File: src/rtl/muldiv_unit.sv
// Iterative shift-add multiplier / restoring divider with a register-file writeback handshake.
// Optional two's-complement support is enabled by defining MULDIV_SIGNED_EN (adds op_signed port).
module muldiv_unit #(
   parameter int WIDTH  = 16,
   parameter int ADDR_W = 4
) (
   input  logic              clk,
   input  logic              reset,
   input  logic              start,
   input  logic [1:0]        op,
   input  logic [WIDTH-1:0]  operand_a,
   input  logic [WIDTH-1:0]  operand_b,
   input  logic [ADDR_W-1:0] dest,
`ifdef MULDIV_SIGNED_EN
   input  logic              op_signed,
`endif
   output logic              busy,
   output logic              wb_req,
   input  logic              wb_grant,
   output logic [ADDR_W-1:0] wb_dest,
   output logic [WIDTH-1:0]  wb_data
);

   localparam int CW = $clog2(WIDTH);

   typedef enum logic [1:0] {IDLE, CALC, WB} state_t;

   state_t              state_q, state_d;
   logic [1:0]          op_q, op_d;
   logic [ADDR_W-1:0]   dest_q, dest_d;
   logic [CW-1:0]       cnt_q, cnt_d;
   logic [WIDTH-1:0]    mcand_q, mcand_d;
   logic [WIDTH-1:0]    hi_q, hi_d;
   logic [WIDTH-1:0]    lo_q, lo_d;
   logic [WIDTH-1:0]    rem_q, rem_d;
   logic                neg_q, neg_d;
   logic                busy_q, busy_d;
   logic                wb_req_q, wb_req_d;
   logic [ADDR_W-1:0]   wb_dest_q, wb_dest_d;
   logic [WIDTH-1:0]    wb_data_q, wb_data_d;

   logic                sgn, a_neg, b_neg;
   logic [WIDTH-1:0]    a_mag, b_mag;
   logic [WIDTH:0]      mul_sum;
   logic [WIDTH-1:0]    mul_hi, mul_lo;
   logic [WIDTH:0]      rem_sh;
   logic                div_ge;
   logic [WIDTH-1:0]    div_rem, div_lo;
   logic [2*WIDTH-1:0]  prod;
   logic [WIDTH-1:0]    quo, rmd, result;

`ifdef MULDIV_SIGNED_EN
   assign sgn = op_signed;
`else
   assign sgn = 1'b0;
`endif

   always_comb begin
      // Datapath works on magnitudes; the sign is reapplied as the result is registered.
      a_neg = sgn & operand_a[WIDTH-1];
      b_neg = sgn & operand_b[WIDTH-1];
      a_mag = a_neg ? (~operand_a + WIDTH'(1)) : operand_a;
      b_mag = b_neg ? (~operand_b + WIDTH'(1)) : operand_b;

      mul_sum = {1'b0, hi_q} + (lo_q[0] ? {1'b0, mcand_q} : '0);
      mul_hi  = mul_sum[WIDTH:1];
      mul_lo  = {mul_sum[0], lo_q[WIDTH-1:1]};

      // WIDTH+1-bit trial remainder; a failed trial leaves it below the divisor.
      rem_sh  = {rem_q, lo_q[WIDTH-1]};
      div_ge  = (rem_sh >= {1'b0, mcand_q});
      div_rem = div_ge ? WIDTH'(rem_sh - {1'b0, mcand_q}) : rem_sh[WIDTH-1:0];
      div_lo  = {lo_q[WIDTH-2:0], div_ge};

      prod = neg_q ? (~{mul_hi, mul_lo} + (2*WIDTH)'(1)) : {mul_hi, mul_lo};
      quo  = neg_q ? (~div_lo + WIDTH'(1)) : div_lo;
      rmd  = neg_q ? (~div_rem + WIDTH'(1)) : div_rem;
      unique case (op_q)
         2'b00:   result = prod[WIDTH-1:0];
         2'b01:   result = prod[2*WIDTH-1:WIDTH];
         2'b10:   result = quo;
         default: result = rmd;
      endcase

      state_d   = state_q;
      op_d      = op_q;
      dest_d    = dest_q;
      cnt_d     = cnt_q;
      mcand_d   = mcand_q;
      hi_d      = hi_q;
      lo_d      = lo_q;
      rem_d     = rem_q;
      neg_d     = neg_q;
      wb_dest_d = wb_dest_q;
      wb_data_d = wb_data_q;

      case (state_q)
         IDLE: if (start) begin
            op_d   = op;
            dest_d = dest;
            neg_d  = (op == 2'b11) ? a_neg : (a_neg ^ b_neg);
            if (op[1] && operand_b == '0) begin
               state_d   = WB;
               wb_dest_d = dest;
               wb_data_d = op[0] ? operand_a : '1;
            end else begin
               state_d = CALC;
               cnt_d   = CW'(WIDTH-1);
               mcand_d = op[1] ? b_mag : a_mag;
               lo_d    = op[1] ? a_mag : b_mag;
               hi_d    = '0;
               rem_d   = '0;
            end
         end
         CALC: begin
            cnt_d = cnt_q - CW'(1);
            if (op_q[1]) begin
               rem_d = div_rem;
               lo_d  = div_lo;
            end else begin
               hi_d = mul_hi;
               lo_d = mul_lo;
            end
            if (cnt_q == '0) begin
               state_d   = WB;
               wb_data_d = result;
               wb_dest_d = dest_q;
            end
         end
         WB: if (wb_grant) state_d = IDLE;
         default: state_d = IDLE;
      endcase

      busy_d   = (state_d != IDLE);
      wb_req_d = (state_d == WB);
   end

   always_ff @(posedge clk or posedge reset) begin
      if (reset) begin
         state_q   <= IDLE;
         op_q      <= '0;
         dest_q    <= '0;
         cnt_q     <= '0;
         mcand_q   <= '0;
         hi_q      <= '0;
         lo_q      <= '0;
         rem_q     <= '0;
         neg_q     <= 1'b0;
         busy_q    <= 1'b0;
         wb_req_q  <= 1'b0;
         wb_dest_q <= '0;
         wb_data_q <= '0;
      end else begin
         state_q   <= state_d;
         op_q      <= op_d;
         dest_q    <= dest_d;
         cnt_q     <= cnt_d;
         mcand_q   <= mcand_d;
         hi_q      <= hi_d;
         lo_q      <= lo_d;
         rem_q     <= rem_d;
         neg_q     <= neg_d;
         busy_q    <= busy_d;
         wb_req_q  <= wb_req_d;
         wb_dest_q <= wb_dest_d;
         wb_data_q <= wb_data_d;
      end
   end

   assign busy    = busy_q;
   assign wb_req  = wb_req_q;
   assign wb_dest = wb_dest_q;
   assign wb_data = wb_data_q;

endmodule

File: config.mk
export PLATFORM = ihp-sg13g2
export DESIGN_NAME = muldiv_unit
export DESIGN_NICKNAME = d
export VERILOG_FILES = /design/src/rtl/muldiv_unit.sv
export SDC_FILE = /design/constraint.sdc
export NUM_CORES = 1
export LEC_CHECK = 0
export ABC_AREA = 0
export BUFFER_PORTS_ARGS = -buffer_cell sg13g2_buf_2
export CAP_MARGIN = 20
export CORE_ASPECT_RATIO = 1.1
export CORE_UTILIZATION = 45
export CTS_CLUSTER_DIAMETER = 120
export DETAILED_ROUTE_END_ITERATION = 10
export GPL_TIMING_DRIVEN = 0
export PLACE_DENSITY = 0.69
export SKIP_CTS_REPAIR_TIMING = 1
export SYNTH_ARGS = -nofsm -noshare
export SYNTH_HDL_FRONTEND = slang
export SYNTH_SLANG_ARGS = --single-unit
File: constraint.sdc
create_clock -name clk -period 2.7 [get_ports clk]
set_clock_uncertainty 0.15 [all_clocks]
set_input_delay 0.54 -clock clk [delete_from_list [all_inputs] [get_ports clk]]
set_output_delay 0.54 -clock clk [all_outputs]
set_load 0.01 [all_outputs]
==> results of run 1 <==
## area by class of cell
| class | count | area share (%) |
|---|---|---|
| plain buffers | 92 | 6.10 |
| inverters | 42 | 1.45 |
| clock inverters | 15 | 0.518 |
| flip-flops and latches | 97 | 30.1 |
| clock buffers | 17 | 4.75 |
| repair buffers | 137 | 7.08 |
| multi-input cells | 786 | 50.0 |
## stage by stage
stage	hold slack [ns]	total power, mW	area, µm²	instances
6_report	0.131	9.17	15800	1186
5_1_grt	0.146	9.69	15800	1186
4_1_cts	0.136	9.09	15700	1183
3_5_place_dp	0.128	7.69	14900	1151
3_3_place_gp	0.121	7.45	14400	1079
2_1_floorplan	0.113	6.34	13800	1017
## kinds of logic (layout without fill, tap and decap cells)
family,count (synthesis),in the layout
multiplexers,39,39
AO/OA/AOI/OAI,293,293
buffers and inverters,134,303
XOR/XNOR,53,53
AND/OR/NAND/NOR,401,401
flip-flops,97,97
## worst paths after layout
path	from	endpoint	slack, ns	cells after the start
max	op[1]	wb_data[1]$_DFFE_PP0P_	0.17	13
min	wb_dest[0]$_DFFE_PP0P_	wb_dest[0]$_DFFE_PP0P_	0.13	2
max reg2reg	mcand_q[0]$_DFFE_PP0P_	wb_data[12]$_DFFE_PP0P_	0.19	14
min reg2reg	wb_dest[0]$_DFFE_PP0P_	wb_dest[0]$_DFFE_PP0P_	0.13	2
max in group asynchronous	reset	hi_q[0]$_DFFE_PP0P_	0.91	6
min in group asynchronous	reset	rem_q[5]$_DFFE_PP0P_	0.63	3
## cells in the final DEF, fill, tap and decap left out, drive strengths merged
cell type    count
nand3           25
dlygate4sd2      1
nand2b          21
nor3            21
nor2b           37
xor2            14
nand4            6
mux2            34
nor2            89
and2            23
a221oi          23
nand3b           5
xnor2           39
or4              2
or3              3
buf            245
o21ai          131
a21oi          101
mux4             5
a21o            18
inv             57
nor4            12
dfrbpq          97
or2             19
and3             2
a22oi           20
nand2          136
## layer usage
layer,global-route usage (%),vias up,wire [µm]
Metal1,-,3886,-
Metal2,27.7,3810,17700
Metal3,16.2,389,15400
Metal4,1.61,10,3740
Metal5,0,-,29
## critical path: stages
cell and delay (ns):
buf_1 0.18, nor2b_1 0.15, nand4_1 0.26, nor4_2 0.20, buf_2 0.15, a22oi_1 0.08, or2_1 0.12, buf_4 0.08
buf_1 0.18, buf_1 0.19, buf_1 0.23, nand2_1 0.10, a22oi_1 0.07
## sequential cells by signal, indices dropped and copies added, names as in the netlist, 2 cells and up
| name | count |
|---|---|
| cnt_q | 4 |
| dest_q | 4 |
| hi_q | 16 |
| lo_q | 16 |
| mcand_q | 16 |
| op_q | 2 |
| rem_q | 16 |
| state_q | 2 |
| wb_data | 16 |
| wb_dest | 4 |
## power groups by stage
stage          Clock (mW)  Sequential [mW]  Combinational [mW]
2_1_floorplan           0             3.09                3.25
3_3_place_gp            0             3.14                4.31
3_5_place_dp            0             3.14                4.55
4_1_cts              1.39             3.12                4.58
5_1_grt              1.45             3.17                5.07
6_report             1.38             3.12                4.66
==> impl_metrics.json, run 1 <==
{
  "yosys.area_share.simple_pct": 24.5,
  "slew_viol_final": 0,
  "powerDensity_mw_per_mm2": 582,
  "hold_violations": 0,
  "synth_area_mm2": 0.0138,
  "netSwitchingPower_mw": 3.54,
  "yosysUniqueCellTypes": 40,
  "cts_tree": "built",
  "fmax_mhz": 395,
  "gp_congestion": 0.533,
  "clock_power_share_pct": 15.1,
  "cts-htree-levels": 4,
  "area_delta_synth_final_pct": 14.3,
  "status": "complete, but fails checks",
  "relSlewSlack_pct": 87.1,
  "rsz0062_at_grt": "no",
  "grt_antenna_before_repair": 0,
  "drtIter0Drc": 647,
  "synth_comb_area_leader": "simple AND/OR/NAND/NOR gates",
  "synthMostInstantiatedCell": "nand2_1",
  "grt_max_degree": 17,
  "fin_crit_ns": 2.53,
  "grt_overflow": 0,
  "swShare_pct": 38.6,
  "dr.pass1.iters": 5,
  "dieArea_mm2": 0.0441,
  "finalSetupViolations": 0,
  "port-buffer-count": 62,
  "wl_per_cell_um": 31.1,
  "seq_area_mm2": 0.00475,
  "violations": "max-fanout violations",
  "ys_warn_count": 1,
  "p_leak_nw": 988,
  "drv_fanout": 1,
  "coreArea_mm2": 0.0302,
  "ant_nets": 0,
  "tapCellCount": 0,
  "yosysSeqAreaShare_pct": 34.5,
  "grt_use_total_pct": 11.0,
  "cp.required_ns": 2.72,
  "yosysTopAreaCell": "dfrbpq_1",
  "antenna_cells": 0,
  "boundaryPins": 64,
  "clock-sinks": 97,
  "drc": 0,
  "crit_type": "in -> reg",
  "comb_power_share_pct": 50.8,
  "synth-xor-area-share_pct": 5.58,
  "multi_input_area_mm2": 0.00788,
  "syn_inst": 1017,
  "dpl_worst_slack_ns": -0.540,
  "finalCritPeriodShare_pct": 93.8,
  "seqPwrFrac_pct": 34.1,
  "filler_cell_count": 1775,
  "synthMuxAreaShare_pct": 5.88,
  "numCtsBuffers": 17,
  "setup_tns_ns": 0,
  "end_kind": "register",
  "crit_arrival_ns": 2.55,
  "synth_top_area_share_pct": 34.5,
  "grt_pass1_vias": 7675,
  "worst_slew_pin_slew_ns": 0.324,
  "cts_buffer_depth": 2,
  "num_vias": 8095,
  "rows": 48,
  "dp_hpwl_um": 29700,
  "fin_nets": 1215,
  "synth_compound_area_share_pct": 21.0,
  "root_buffer": "buf_8",
  "die_x_um": 202,
  "syn-num-nets": 1059,
  "netlist_top_cells_count": "nand2_1, o21ai_1, a21oi_1",
  "avgSynthCellArea_um2": 13.6,
  "ys_seq_elements": 97,
  "synth_area_leaders": "dfrbpq_1, o21ai_1, nand2_1",
  "synth-main-ff-cell": "dfrbpq_1",
  "clkTransAtPathRegs_ns": 0.03,
  "via_per_inst": 6.83,
  "clk_latency_ns": 0.31,
  "hold_class": "reg -> reg",
  "initial_utilization_pct": 45.6,
  "p_int_mw": 5.63,
  "fin_ws_ns": 0.167,
  "start_kind": "input pin",
  "drive_gt1_share_pct": 10.8,
  "ir_drop_mv": 6.64,
  "drv_cap": 0,
  "final_util_pct": 52.2,
  "die-height_um": 219,
  "wl_um": 36900,
  "grt_pass1_wl_um": 54400,
  "cp_max_fo": 8
}
No activity file was read; power rests on OpenSTA's default activity.
==> run 2: changes to the inputs <==
--- a/config.mk
+++ b/config.mk
@@ -13,7 +13,7 @@
 export CTS_CLUSTER_DIAMETER = 120
 export DETAILED_ROUTE_END_ITERATION = 10
 export GPL_TIMING_DRIVEN = 0
-export PLACE_DENSITY = 0.69
+export PLACE_DENSITY = 0.62
 export SKIP_CTS_REPAIR_TIMING = 1
 export SYNTH_ARGS = -nofsm -noshare
 export SYNTH_HDL_FRONTEND = slang
==> constraint.sdc (replaced) <==
create_clock -name clk -period 3.19 [get_ports clk]
set_clock_uncertainty 0.15 [all_clocks]
set_input_delay 0.638 -clock clk [delete_from_list [all_inputs] [get_ports clk]]
set_output_delay 0.638 -clock clk [all_outputs]
set_load 0.01 [all_outputs]
==> impl_metrics.json, run 2 (synthesis results as in run 1) <==
{
  "hold_class": "reg -> reg",
  "violations": "max-fanout violations",
  "die-height_um": 219,
  "boundaryPins": 64,
  "place_area_mm2": 0.0149,
  "tapCellCount": 0,
  "seqPwrFrac_pct": 33.7,
  "start_kind": "input pin",
  "via_per_inst": 6.77,
  "wl_um": 37900,
  "end_kind": "register",
  "powerDensity_mw_per_mm2": 496,
  "fin_cells": 1184,
  "root_buffer": "buf_8",
  "drc": 0,
  "fin_crit_ns": 2.92,
  "worst_slew_pin_slew_ns": 0.488,
  "area_delta_synth_final_pct": 13.9,
  "ir_drop_mv": 7.07,
  "hold_violations": 0,
  "grt_overflow": 0,
  "grt_use_total_pct": 11.6,
  "cts-htree-levels": 4,
  "drv_cap": 0,
  "port-buffer-count": 62,
  "crit_chain": "buf_2, nor4_1, nand4_1, nor4_1, a22oi_1, nor2_1, buf_1, buf_1, o21ai_1, a221oi_1",
  "cp.depth": 10,
  "drtIter0Drc": 598,
  "clk_latency_ns": 0.31,
  "critPathTopFamily": "simple AND/OR/NAND/NOR gates",
  "rows": 48,
  "fin_area_mm2": 0.0157,
  "final_common_cell": "buf_1",
  "clock_power_share_pct": 15.1,
  "cts_tree": "built",
  "cts_buffer_depth": 2,
  "cp.required_ns": 3.18,
  "coreArea_mm2": 0.0302,
  "swShare_pct": 38.8,
  "cp_slowest_stage_delay_ns": 0.45,
  "die_x_um": 202,
  "numCtsBuffers": 17,
  "relSlewSlack_pct": 80.5,
  "cp-endpoint": "wb_data[8]$_DFFE_PP0P_",
  "filler_cell_count": 1833,
  "slew_viol_final": 0,
  "grt_antenna_before_repair": 0,
  "ant_nets": 0,
  "initial_utilization_pct": 45.6,
  "fin_nets": 1213,
  "fmax_mhz": 343,
  "dpl_worst_slack_ns": 0.0464,
  "final_cell_mix": "buf_1, nand2_1, o21ai_1, a21oi_1, dfrbpq_1",
  "cp_slowest_cell": "nor4_1",
  "dr.pass1.iters": 5,
  "p_leak_nw": 979,
  "dp_cells": 1152,
  "antenna_cells": 0,
  "finalSetupViolations": 0,
  "gp_congestion": 0.537,
  "cp_max_fo": 8,
  "clock-sinks": 97,
  "status": "complete, but fails checks",
  "num_vias": 8019,
  "dieArea_mm2": 0.0441,
  "drv_fanout": 1,
  "rrSetupSlack_ns": 0.28,
  "crit_arrival_ns": 2.90,
  "fin_ws_ns": 0.274,
  "grt_pass1_wl_um": 56800,
  "netSwitchingPower_mw": 3.03,
  "worstHoldStart": "wb_dest[0]$_DFFE_PP0P_",
  "p_int_mw": 4.76,
  "drive_gt1_share_pct": 10.1,
  "wl_per_cell_um": 32.0,
  "grt_pass1_vias": 7863,
  "dp_hpwl_um": 30500,
  "reg2reg_from": "mcand_q[0]$_DFFE_PP0P_",
  "crit_type": "in -> reg",
  "reg2regPathDepth": 14,
  "path_buf_inv": 3,
  "rsz0062_at_grt": "no",
  "crit_path_start": "operand_b[6]",
  "finalPower_mw": 7.79,
  "finalCritPeriodShare_pct": 91.4,
  "grt_max_degree": 17,
  "comb_power_share_pct": 51.2,
  "clkTransAtPathRegs_ns": 0.03,
  "r2r-end": "wb_data[12]$_DFFE_PP0P_",
  "final_util_pct": 52.0
}
-- run 2: cell types whose count changed in the layout (fill, tap and decap cells not counted) --
| cell | before | now |
|---|---|---|
| a21oi_1 | 98 | 99 |
| a21oi_2 | 3 | 2 |
| nor4_1 | 7 | 9 |
| buf_1 | 136 | 139 |
| buf_2 | 74 | 69 |
| nor4_2 | 5 | 3 |
-- run 2: worst min-delay path, delay by kind of cell (launching register included) --
kind / cells / cell delay [ns]
and+or+nand+nor: 1 / 0.04
DFF: 1 / 0.18
AOI/OAI and AO/OA: 1 / 0.04
-- run 2: layout make-up --
type                       count  area [µm²]  share of cell area (%)
clock inverter                15        81.6                   0.520
multi-input combinational    786        7850                    50.0
inverter                      42         229                    1.45
buffer                        92         962                    6.12
timing repair buffer         135        1090                    6.95
sequential                    97        4750                    30.2
clock buffer                  17         749                    4.77
-- run 2: power groups by stage --
stage          Sequential [mW]  Clock [mW]  Combinational [mW]
5_1_grt                   2.67        1.24                4.37
6_report                  2.63        1.18                3.99
4_1_cts                   2.63        1.19                3.95
3_5_place_dp              2.64           0                3.93
3_3_place_gp              2.65           0                3.73
2_1_floorplan             2.61           0                2.75
-- run 2: layer usage --
layer / vias up / share of wire, % / routed length, µm / GRT usage [%]
Metal5: - / 0 / 0 / 0
Metal2: 3803 / 48 / 18300 / 28.9
Metal1: 3880 / - / - / -
Metal3: 336 / 44 / 16600 / 17.5
Metal4: 0 / 8.1 / 3070 / 1.31
-- run 2: per-stage QoR --
step | TNS (ns) | hold slack, ns
floorplan | 0 | 0.113
global route | 0 | 0.148
detailed placement | 0 | 0.126
CTS | 0 | 0.135
global placement | -32.17 | 0.122
finish | 0 | 0.132
-- run 2: how the worst min path moves through the flow --
stage | to | slack (ns) | cells past startpoint
after detailed placement | wb_dest[2]$_DFFE_PP0P_ | 0.13 | 2
after CTS | wb_dest[2]$_DFFE_PP0P_ | 0.13 | 2
after floorplan | cnt_q[2]$_DFFE_PP0P_ | 0.11 | 1
after global routing | wb_dest[0]$_DFFE_PP0P_ | 0.15 | 2
final | wb_dest[0]$_DFFE_PP0P_ | 0.13 | 2
after global placement | wb_dest[2]$_DFFE_PP0P_ | 0.12 | 2
